`config.mk`:
```
export PLATFORM = asap7
export DESIGN_NAME = uart_rx_mmio
export DESIGN_NICKNAME = d
export VERILOG_FILES = /design/src/rtl/uart_rx_mmio.sv
export SDC_FILE = /design/constraint.sdc
export NUM_CORES = 1
export LEC_CHECK = 0
export BUFFER_PORTS_ARGS = -buffer_cell BUFx2_ASAP7_75t_R
export CAP_MARGIN = 20
export CORE_ASPECT_RATIO = 0.9
export CORE_MARGIN = 1
export CORE_UTILIZATION = 60
export CORNER = BC
export CTS_BUF_LIST = BUFx8_ASAP7_75t_R
export DETAILED_ROUTE_END_ITERATION = 10
export GPL_ROUTABILITY_DRIVEN = 0
export PLACE_DENSITY = 0.84
export SLEW_MARGIN = 20
export SYNTH_ARGS = -nofsm -noshare
export SYNTH_HDL_FRONTEND = slang
export SYNTH_SLANG_ARGS = --single-unit
export TNS_END_PERCENT = 20
```
`constraint.sdc`:
```
# times in ps, capacitances in fF
create_clock -name clk -period 435 [get_ports clk]
set_clock_uncertainty 5 [all_clocks]
set_input_delay 43.5 -clock clk [delete_from_list [all_inputs] [get_ports clk]]
set_output_delay 43.5 -clock clk [all_outputs]
set_load 1 [all_outputs]
```
`src/rtl/uart_rx_mmio.sv`:
```
// uart_rx_mmio: 8N1 UART receiver with a small RX FIFO behind memory-mapped DATA/STATUS registers.
// Optional even-parity framing (8E1) is enabled with the UART_RX_PARITY_EN macro.
module uart_rx_mmio #(
    parameter int          CLKS_PER_BIT = 104,
    parameter int          FIFO_DEPTH   = 4,
    parameter logic [31:0] DATA_ADDR    = 32'h2002,
    parameter logic [31:0] STATUS_ADDR  = 32'h2003
) (
    input  logic        clk,
    input  logic        rst,
    input  logic        rx,
    input  logic [31:0] addr,
    input  logic        memread,
    output logic [31:0] read_data,
    output logic        rx_valid,
    output logic        overrun
);
    localparam int CW = $clog2(CLKS_PER_BIT);
    localparam int AW = $clog2(FIFO_DEPTH);

    typedef enum logic [2:0] {S_IDLE, S_START, S_DATA, S_PARITY, S_STOP, S_BREAK} state_t;

    state_t        r_state;
    logic          r_rx_m, r_rx_s;
    logic [CW-1:0] r_cnt;
    logic [2:0]    r_bit;
    logic [7:0]    r_shift;
    logic [7:0]    r_mem [FIFO_DEPTH];
    logic [AW-1:0] r_wp, r_rp;
    logic [AW:0]   r_count;
    logic          r_overrun, r_frame_err, r_parity_err;
    logic          r_prev_data, r_prev_stat;
    logic          w_tick, w_par_bad, w_par_set, w_push_req, w_frame_set;
    logic          w_acc_data, w_acc_stat, w_pop, w_clr, w_full, w_push, w_ovr_set;
`ifdef UART_RX_PARITY_EN
    logic          r_par_bad;
    assign w_par_bad = r_par_bad;
    assign w_par_set = (r_state == S_PARITY) && w_tick && (r_rx_s != ^r_shift);
`else
    assign w_par_bad = 1'b0;
    assign w_par_set = 1'b0;
`endif

    assign w_tick      = r_cnt == '0;
    assign w_push_req  = (r_state == S_STOP) && w_tick && r_rx_s && !w_par_bad;
    assign w_frame_set = (r_state == S_STOP) && w_tick && !r_rx_s;
    assign w_acc_data  = memread && (addr == DATA_ADDR);
    assign w_acc_stat  = memread && (addr == STATUS_ADDR);
    assign w_pop       = w_acc_data && !r_prev_data && rx_valid;
    assign w_clr       = w_acc_stat && !r_prev_stat;
    assign w_full      = r_count == (AW+1)'(FIFO_DEPTH);
    assign w_push      = w_push_req && (!w_full || w_pop);
    assign w_ovr_set   = w_push_req && w_full && !w_pop;
    assign rx_valid    = r_count != '0;
    assign overrun     = r_overrun;

    // Two-flop synchroniser for the asynchronous serial line (idles high)
    always_ff @(posedge clk) begin
        if (rst) begin
            r_rx_m <= 1'b1;
            r_rx_s <= 1'b1;
        end else begin
            r_rx_m <= rx;
            r_rx_s <= r_rx_m;
        end
    end

    // Frame FSM: mid-bit sampling driven by a down-counter reloaded every bit
    always_ff @(posedge clk) begin
        if (rst) begin
            r_state <= S_IDLE;
            r_cnt   <= '0;
            r_bit   <= '0;
            r_shift <= '0;
`ifdef UART_RX_PARITY_EN
            r_par_bad <= 1'b0;
`endif
        end else begin
            case (r_state)
                S_IDLE: if (!r_rx_s) begin
                    r_state <= S_START;
                    r_cnt   <= CW'(CLKS_PER_BIT / 2 - 1);
                end
                S_START: if (!w_tick) r_cnt <= r_cnt - CW'(1);
                else if (r_rx_s) r_state <= S_IDLE;
                else begin
                    r_state <= S_DATA;
                    r_cnt   <= CW'(CLKS_PER_BIT - 1);
                    r_bit   <= '0;
`ifdef UART_RX_PARITY_EN
                    r_par_bad <= 1'b0;
`endif
                end
                S_DATA: if (!w_tick) r_cnt <= r_cnt - CW'(1);
                else begin
                    r_shift <= {r_rx_s, r_shift[7:1]};
                    r_bit   <= r_bit + 3'd1;
                    r_cnt   <= CW'(CLKS_PER_BIT - 1);
`ifdef UART_RX_PARITY_EN
                    if (r_bit == 3'd7) r_state <= S_PARITY;
`else
                    if (r_bit == 3'd7) r_state <= S_STOP;
`endif
                end
`ifdef UART_RX_PARITY_EN
                S_PARITY: if (!w_tick) r_cnt <= r_cnt - CW'(1);
                else begin
                    r_par_bad <= r_rx_s != ^r_shift;
                    r_cnt     <= CW'(CLKS_PER_BIT - 1);
                    r_state   <= S_STOP;
                end
`endif
                S_STOP: if (!w_tick) r_cnt <= r_cnt - CW'(1);
                else r_state <= r_rx_s ? S_IDLE : S_BREAK;
                S_BREAK: if (r_rx_s) r_state <= S_IDLE;
                default: r_state <= S_IDLE;
            endcase
        end
    end

    // FIFO storage: written at the stop-bit sample when the push is accepted
    always_ff @(posedge clk) begin
        if (w_push) r_mem[r_wp] <= r_shift;
    end

    // FIFO pointers/count, sticky flags and first-cycle access detection
    always_ff @(posedge clk) begin
        if (rst) begin
            r_wp         <= '0;
            r_rp         <= '0;
            r_count      <= '0;
            r_overrun    <= 1'b0;
            r_frame_err  <= 1'b0;
            r_parity_err <= 1'b0;
            r_prev_data  <= 1'b0;
            r_prev_stat  <= 1'b0;
        end else begin
            r_wp         <= r_wp + AW'(w_push);
            r_rp         <= r_rp + AW'(w_pop);
            r_count      <= r_count + (AW+1)'(w_push) - (AW+1)'(w_pop);
            r_overrun    <= w_ovr_set | (r_overrun & ~w_clr);
            r_frame_err  <= w_frame_set | (r_frame_err & ~w_clr);
            r_parity_err <= w_par_set | (r_parity_err & ~w_clr);
            r_prev_data  <= w_acc_data;
            r_prev_stat  <= w_acc_stat;
        end
    end

    // Register read mux; data reads show 0 while the FIFO is empty
    always_comb begin
        read_data = (addr == DATA_ADDR) ? {24'b0, rx_valid ? r_mem[r_rp] : 8'h00} :
                    (addr == STATUS_ADDR) ? {21'b0, 5'(r_count), 1'b0, r_parity_err,
                                             r_frame_err, r_overrun, w_full, rx_valid} : 32'b0;
    end
endmodule

```
==> flow_summary.toml, run 1 <==
[status]
status = "completed"

[cts]
hold_buffers = 0
clk_pin_slew_ps = 12
cts_max_level = 3
root_buffer = "BUFx8"
cts_setup_buffers = 0
clock_latency_ps = 40
cts_resized = 0
numCtsBuffers = 9
cts.sink_count = 67
cts_tree = "built"
clock_path_buffers = 2

[min_path]
hp-class = "in -> reg"
hold_path_depth = 2

[setup_path]
worstSetupPathType = "reg -> out"
crit_top_cell = "AO21x1"
worstPathArrival_ps = 275
r2r_slack_ps = 132
crit_family = "flip-flops"
startpoint = "r_rp[1]"
rr_worst_depth = 6
cp_slowest_cell = "DFFHQNx1"
crit_fanout = 33
crit_path_start_kind = "flip-flop"
setup.worst_path.end_class = "output port"
cp.required_ps = 387
endpoint = "read_data[0]"
slowest_delay_ps = 117
crit_chain = "NOR2x1 > AO21x1 > AO21x1 > OA211x2 > BUFx2"
rr_endpoint = "r_mem[3][7]"
crit_cells = 5
timing.rr.start = "r_state[1]"
cp_num_buf_inv = 1

[logic_synthesis]
synth_most_common_cell = "DFFHQNx1"
syn_inst = 439
synth-seq-cells = 67
yosysWarnings = 1
synth_area_leaders = "DFFHQNx1 (36%), AOI21x1 (6.9%), AND3x1 (5.9%)"
synth_top_area_share_pct = 35.9
async_reset_ff_share_pct = 0
yosysTopAreaCell = "DFFHQNx1"
ys_types = 39
syn_area_per_cell_um2 = 0.124
synth_flop_cell = "DFFHQNx1"
synthTopCellsByCount = "DFFHQNx1 (67), INVx1 (47), BUFx2 (40)"
netlist_area_um2 = 54.5
seq_area_frac_synth_pct = 35.9

[finish]
fin_nets = 508
multiInputGateArea_um2 = 29.1
drive_gt1_share_pct = 27.4
layout.area.seq_um2 = 19.5
antenna_cells = 0
synthToLayoutAreaGrowth_pct = 8.35
fill_cells = 460

[timing]
min_period_ps = 323
report.final.slew_viol_count = 0
finalHoldViolations = 0
fin_setup_tns_ps = 0
timing.fmax_mhz = 3100
min_period_over_period_pct = 74.3
rsz0062_at_grt = "false"
tightest_slew_ps = 213
max-slew-margin-rel_pct = 33.5
setup_viol = 0

[place]
port_buffers = 46
dp_hpwl_um = 780

[drt]
firstDrtPassIters = 4
detail_route.wl_per_cell_um = 1.89
routed-wl-m4_um = 111
drc = 0
vias = 3872
dr.first_iter.drc_count = 122
drt-m2-wl_um = 403
post_drt_via_cell_ratio = 7.16
wl_um = 1030
ant_nets = 0
m3_length_um = 485

[floorplanning]
placementRows = 33
die_x_um = 12.0
io_pins = 70
dieArea_um2 = 133
core_um2 = 89.0
die_h_um = 11.0
start_util_pct = 61.2

[global_routing]
grt_start_max_net_pins = 34
gr-total-overflow = 0
grt_pass1_vias = 3523
grt_pass1_wl_um = 1660
track_usage_pct = 9.46

[run]
drv_cap = 0

[power]
total_power_mw = 0.962
vdd_drop_max_mv = 4.89
p_per_area_mw_per_mm2 = 16300
p_leak_nw = 37.1
registers in the layout, summed over array words and instances (netlist names):
signal        count
r_bit             3
r_prev_stat       1
r_prev_data       1
r_wp              2
r_frame_err       1
r_parity_err      1
r_count           3
r_rp              2
r_mem            32
r_cnt             7
r_rx_m            1
r_shift           8
r_state           3
r_rx_s            1
overrun           1
layout make-up:
cell class | instances | share of cell area (%)
clock buffers | 10 | 2.96
clock inverters | 5 | 0.445
inverters | 47 | 3.48
multi-input cells | 277 | 49.4
flip-flops and latches | 67 | 33.1
well taps | 66 | 3.26
tie cells | 23 | 1.70
repair buffers | 46 | 5.68
placed cells by master, fill, tap and decap left out, drive strengths merged:
cell type	synthesis	layout
XNOR2	6	6
FA	1	1
AO32	7	7
AOI211	4	4
OR3	11	11
NOR3	2	2
DFFHQN	67	67
INV	47	52
AO211	1	1
AND5	2	2
OR2	4	4
TIELO	1	23
AND4	5	5
AND2	18	18
NAND3	3	3
AND3	37	37
OAI21	8	8
OR5	5	5
OA22	1	1
OR4	18	18
BUF	47	56
OA211	25	25
AO21	30	30
AOI221	1	1
NAND2	32	32
NOR2	15	15
OA21	9	9
AOI21	32	32
worst min-delay path by stage:
stage,end,from,slack (ps)
after detailed placement,r_rx_s,r_rx_m,26
after global routing,r_prev_data,memread,9
after floorplan,r_rx_s,r_rx_m,25
after global placement,r_rx_s,r_rx_m,26
final,r_prev_data,memread,11
after CTS,r_prev_stat,memread,10
metrics by stage:
stage | cell area, um^2 | util [%] | cells | setup slack (ps) | hold WS (ps)
final | 59.0 | 66.3 | 541 | 112 | 10.6
after global routing | 59.0 | 66.3 | 541 | 105 | 9.35
after CTS | 59.0 | 66.3 | 541 | 117 | 9.95
after detailed placement | 57.0 | 64.1 | 526 | 131 | 26.1
after global placement | 57.0 | 64.1 | 526 | 137 | 25.8
after floorplan | 55.4 | - | 461 | 157 | 25.4
power by group:
part	total (mW)	switching (mW)	internal [mW]	leakage (nW)
logic	0.364	0.197	0.168	25.5
registers	0.407	0.0680	0.339	9.99
clock network	0.191	0.0841	0.107	1.65
worst register-to-register path, stage by stage, from the launching register on:
cell and delay, ps:
DFFHQNx1 63, INVx1 24, OR3x1 33, OR3x1 49, AOI211x1 69, AND2x4 35, OA21x2 18
routing by layer:
metal	up-vias	GRT usage, %	share of wire, %
M7	-	0	0
M6	0	0	0
M5	0	2.28	2.4
M4	31	3.60	11
M3	260	18.3	47
M2	2034	21.9	39
M1	1547	-	-
kinds of logic (layout without fill, tap and decap cells):
logic type / count (synthesis) / after routing / share of synthesized area, %
buf+inv: 94 / 108 / 10.6
xor+xnor: 6 / 6 / 1.79
flops: 67 / 67 / 35.9
compound gates: 118 / 118 / 24.3
simple gates: 152 / 152 / 27.1
fa+ha+maj: 1 / 1 / 0.375
other cells: 1 / 23 / 0.0803
Power figures use the tool's default switching activity.
==> run 2, diff against run 1 <==
--- a/config.mk
+++ b/config.mk
@@ -9,12 +9,12 @@
 export CAP_MARGIN = 20
 export CORE_ASPECT_RATIO = 0.9
 export CORE_MARGIN = 1
-export CORE_UTILIZATION = 60
+export CORE_UTILIZATION = 59
 export CORNER = BC
 export CTS_BUF_LIST = BUFx8_ASAP7_75t_R
 export DETAILED_ROUTE_END_ITERATION = 10
 export GPL_ROUTABILITY_DRIVEN = 0
-export PLACE_DENSITY = 0.84
+export PLACE_DENSITY = 0.83
 export SLEW_MARGIN = 20
 export SYNTH_ARGS = -nofsm -noshare
 export SYNTH_HDL_FRONTEND = slang
==> constraint.sdc (replaced) <==
# times in ps, capacitances in fF
create_clock -name clk -period 300 [get_ports clk]
set_clock_uncertainty 5 [all_clocks]
set_input_delay 30 -clock clk [delete_from_list [all_inputs] [get_ports clk]]
set_output_delay 30 -clock clk [all_outputs]
set_load 1 [all_outputs]
==> run 2 against run 1 <==
Non-clock buffer count is 10 higher; final area is 2.0% higher; sequential cell count stayed put; largest power group unchanged; clock power is 58% higher; global-route usage is 0.11 points lower; critical endpoint is now r_count[2]; sequential power is 43% higher; via count is 1.2% higher; sequential share of layout area is 0.63 points lower; largest cell class unchanged; core utilization is 0.57 points higher; critical path depth is 4 higher.
==> flow_summary.toml, run 2 (synthesized netlist as in run 1, its figures left out) <==
[status]
status = "completed"

[timing]
report.final.slew_viol_count = 0
setup_viol = 0
fin_setup_tns_ps = 0
tightest_slew_ps = 120
finalHoldViolations = 0
min_period_ps = 271
max-slew-margin-rel_pct = 62.5
min_period_over_period_pct = 90.3
timing.fmax_mhz = 3690
rsz0062_at_grt = "false"

[floorplanning]
dieArea_um2 = 135
io_pins = 70
start_util_pct = 60.6
die_x_um = 12.1
core_um2 = 90.0
die_h_um = 11.1
placementRows = 33

[drt]
wl_um = 1020
post_drt_via_cell_ratio = 7.10
routed-wl-m4_um = 113
drc = 0
drt-m2-wl_um = 387
vias = 3920
dr.first_iter.drc_count = 81
m3_length_um = 488
ant_nets = 0
firstDrtPassIters = 4
detail_route.wl_per_cell_um = 1.84

[cts]
hold_buffers = 2
clk_pin_slew_ps = 11
root_buffer = "BUFx8"
clock_path_buffers = 2
cts.sink_count = 67
cts_max_level = 3
numCtsBuffers = 9
cts_setup_buffers = 0
cts_resized = 0
cts_tree = "built"
clock_latency_ps = 40

[place]
port_buffers = 46
dp_hpwl_um = 770

[min_path]
hp-class = "in -> reg"
min_from = "rst"
hold_end = "r_cnt[2]"
hold_path_depth = 2

[power]
p_per_area_mw_per_mm2 = 23900
vdd_drop_max_mv = 7.34
total_power_mw = 1.44
p_leak_nw = 38.5

[finish]
largest_register_ffs = 32
reg_top3 = "r_mem: 32 flops, r_shift: 8 flops, r_cnt: 7 flops"
top_register = "r_mem"
synthToLayoutAreaGrowth_pct = 10.5
final_cell_mix = "DFFHQNx1 (67), INVx1 (48), BUFx2 (48)"
fill_cells = 473
final_common_cell = "DFFHQNx1"
drive_gt1_share_pct = 29.2
antenna_cells = 0
layout.area.seq_um2 = 19.5
multiInputGateArea_um2 = 29.1
fin_nets = 518

[run]
drv_cap = 0

[global_routing]
grt_start_max_net_pins = 26
grt_pass1_vias = 3607
track_usage_pct = 9.35
gr-total-overflow = 0
grt_pass1_wl_um = 1650

[setup_path]
cp.required_ps = 327
rr_endpoint = "r_count[2]"
r2r_slack_ps = 29
crit_fanout = 7
worstPathArrival_ps = 298
timing.rr.start = "r_cnt[1]"
worstSetupPathType = "reg -> reg"
crit_path_start_kind = "flip-flop"
setup.worst_path.end_class = "flip-flop"
rr_worst_depth = 9
[run 2: cell count changes in the layout (fill, tap and decap cells not counted)]
cell / before / now
INVx1: 49 / 48
BUFx2: 46 / 48
INVx4: 0 / 1
INVx2: 3 / 1
BUFx6f: 0 / 1
BUFx3: 0 / 7
INVx3: 0 / 2
BUFx8: 10 / 11
[run 2: critical path, stage by stage (launching register included)]
cell and delay, ps:
DFFHQNx1 50, AND5x2 39, AND2x2 21, AND3x1 28, NOR2x1 22, OAI21x1 20
FAx1 19, XNOR2x2 25, XNOR2x2 20, AND2x2 14
[run 2: layer usage]
metal / vias up / track usage [%] / part of all wire, %
M2: 2094 / 20.8 / 38
M3: 223 / 18.8 / 48
M7: - / 0 / 0
M4: 36 / 2.79 / 11
M6: 0 / 0 / 0
M1: 1567 / - / -
M5: 0 / 3.21 / 2.5
[run 2: worst max path at each step]
stage,startpoint,endpoint,slack [ps],cells past startpoint
after detailed placement,addr[11],r_count[2],15,10
final,r_cnt[1],r_count[2],29,9
after floorplan,addr[19],r_count[2],35,9
after global routing,r_cnt[0],r_count[2],21,9
after CTS,r_cnt[0],r_count[2],30,9
after global placement,addr[19],r_count[2],19,10
[run 2: through the flow]
stage	util [%]	worst slack, ps	std cells	instance area [um^2]	hold slack [ps]
3_3_place_gp	64.2	19.1	534	57.8	25.8
3_5_place_dp	64.2	14.8	534	57.8	26.0
4_1_cts	66.9	29.7	552	60.2	7.19
6_report	66.9	29.0	552	60.2	7.34
2_1_floorplan	-	35.4	461	55.4	24.5
5_1_grt	66.9	20.6	552	60.2	7.63
[run 2: layout make-up]
type | instances | area share [%]
Inverter | 47 | 3.42
Timing Repair Buffer | 56 | 7.07
Clock buffer | 11 | 3.20
Clock inverter | 5 | 0.557
Tie cell | 23 | 1.67
Tap cell | 66 | 3.20
Sequential cell | 67 | 32.5
Multi-Input combinational cell | 277 | 48.4
[run 2: report_power, final]
part           switching [mW]  leakage (nW)  internal [mW]
sequential             0.0882          9.99          0.492
combinational           0.299          26.6          0.258
clock                   0.129          1.89          0.172
==> run 3, diff against run 2 <==
--- a/config.mk
+++ b/config.mk
@@ -14,7 +14,8 @@
 export CTS_BUF_LIST = BUFx8_ASAP7_75t_R
 export DETAILED_ROUTE_END_ITERATION = 10
 export GPL_ROUTABILITY_DRIVEN = 0
-export PLACE_DENSITY = 0.83
+export PLACE_DENSITY = 0.81
+export RECOVER_POWER = 50
 export SLEW_MARGIN = 20
 export SYNTH_ARGS = -nofsm -noshare
 export SYNTH_HDL_FRONTEND = slang
==> run 3 against run 2 <==
Non-clock buffer count rose by 3; register-to-register slack got worse by 5 ps; first-iteration DRC count fell by 2.5%; clock power rose by 5%; setup slack got worse by 5.2 ps.
==> flow_summary.toml, run 3 (synthesized netlist as in run 1, its figures left out) <==
[drt]
wl_um = 1040
vias = 4068
ant_nets = 0
dr.first_iter.drc_count = 79
firstDrtPassIters = 4
detail_route.wl_per_cell_um = 1.87
drc = 0
post_drt_via_cell_ratio = 7.33

[setup_path]
rr_endpoint = "r_count[2]"
crit_fanout = 7
setup.worst_path.end_class = "flip-flop"
timing.rr.start = "r_cnt[1]"
crit_family = "simple AND/OR/NAND/NOR gates"
worstPathArrival_ps = 304
crit_cells = 9
startpoint = "r_cnt[1]"
endpoint = "r_count[2]"
cp_slowest_cell = "DFFHQNx1"
crit_path_start_kind = "flip-flop"
cp.required_ps = 327
rr_worst_depth = 9
crit_chain = "AND5x2 > AND2x2 > AND3x1 > NOR2x1 > OAI21x1 > FAx1 > XNOR2x2 > XNOR2x2 > AND2x2"
cp_num_buf_inv = 0
slowest_delay_ps = 50
worstSetupPathType = "reg -> reg"
r2r_slack_ps = 24

[finish]
synthToLayoutAreaGrowth_pct = 10.8
reg_top3 = "r_mem: 32 flops, r_shift: 8 flops, r_cnt: 7 flops"
fill_cells = 494
fin_nets = 521
drive_gt1_share_pct = 29.4
largest_register_ffs = 32
final_common_cell = "DFFHQNx1"
fin_area_um2 = 60.4
antenna_cells = 0
final_cell_mix = "DFFHQNx1 (67), BUFx2 (52), INVx1 (47)"
top_register = "r_mem"

[timing]
min_period_over_period_pct = 92.0
fin_setup_tns_ps = 0
fin_ws_ps = 23.9
finalHoldViolations = 0
timing.fmax_mhz = 3620
hold_ws_ps = 8.22
report.final.slew_viol_count = 0
rsz0062_at_grt = "false"
min_period_ps = 276
max-slew-margin-rel_pct = 63.1
setup_viol = 0
tightest_slew_ps = 118

[global_routing]
grt_pass1_vias = 3680
grt_pass1_wl_um = 1680
m2_usage_pct = 23.3
use_m4_pct = 2.88
m3_usage_pct = 17.5
busiest_layer = "M2"
gr-total-overflow = 0
grt_start_max_net_pins = 34
track_usage_pct = 9.43

[floorplanning]
core_um2 = 90.0
dieArea_um2 = 135
die_x_um = 12.1
start_util_pct = 60.6
die_h_um = 11.1
placementRows = 33
io_pins = 70

[cts]
clock_latency_ps = 41
cts_resized = 0
root_buffer = "BUFx8"
cts_max_level = 3
clock_path_buffers = 2
numCtsBuffers = 9
cts_tree = "built"
clk_pin_slew_ps = 13
cts.sink_count = 67
cts_setup_buffers = 0

[power]
total_power_mw = 1.45
p_per_area_mw_per_mm2 = 24100
p_leak_nw = 38.6
vdd_drop_max_mv = 5.97

[place]
port_buffers = 46
dp_hpwl_um = 796
dpl_cell_area_um2 = 58.0
pre_cts_ws_ps = 15.6

[run]
drv_cap = 0

[min_path]
hold_path_depth = 2
hp-class = "in -> reg"

[status]
status = "completed"
-- run 3: worst min-delay path by stage --
stage | from | endpoint
2_1_floorplan | memread | r_prev_data
3_3_place_gp | r_rx_m | r_rx_s
3_5_place_dp | r_rx_m | r_rx_s
4_1_cts | memread | r_prev_stat
5_1_grt | memread | r_prev_stat
6_report | rst | r_bit[1]
-- run 3: timing repair --
item,4_1_cts,5_1_grt
setup endpoints to repair,0,0
hold buffers,2,0
endpoints found under the hold margin,3,0
-- run 3: worst register-to-register path: cells and delay by family (launching register included) --
kind	cells	stage delay (ps)
DFF	1	50
xor gates and xnor gates	2	45
and+or+nand+nor	5	129
adders and majority gates	1	20
AOI/OAI and AO/OA	1	20
-- run 3: report_power, final --
group | total, mW | internal, mW | switching [mW]
combinational | 0.561 | 0.259 | 0.302
clock | 0.315 | 0.166 | 0.149
sequential | 0.578 | 0.491 | 0.0868
-- run 3: final cells by class --
| type | instances | area, um^2 | share of cell area [%] |
|---|---|---|---|
| tie cells | 23 | 1.01 | 1.67 |
| flip-flops and latches | 67 | 19.5 | 32.4 |
| multi-input cells | 277 | 29.1 | 48.2 |
| inverters | 47 | 2.06 | 3.40 |
| repair buffers | 59 | 4.40 | 7.29 |
| well taps | 66 | 1.92 | 3.19 |
| clock buffers | 10 | 1.75 | 2.90 |
| clock inverters | 6 | 0.598 | 0.990 |
-- run 3: per-layer routing --
layer | vias up | wire length, um
M2 | 2209 | 426
M1 | 1573 | -
M5 | 0 | 21
M3 | 260 | 471
M7 | - | 0
M6 | 0 | 0
M4 | 26 | 121
-- run 3: stage by stage --
step	std cells	utilization, %
3_3_place_gp	537	64.4
3_5_place_dp	537	64.4
2_1_floorplan	461	-
5_1_grt	555	67.1
4_1_cts	555	67.2
6_report	555	67.1
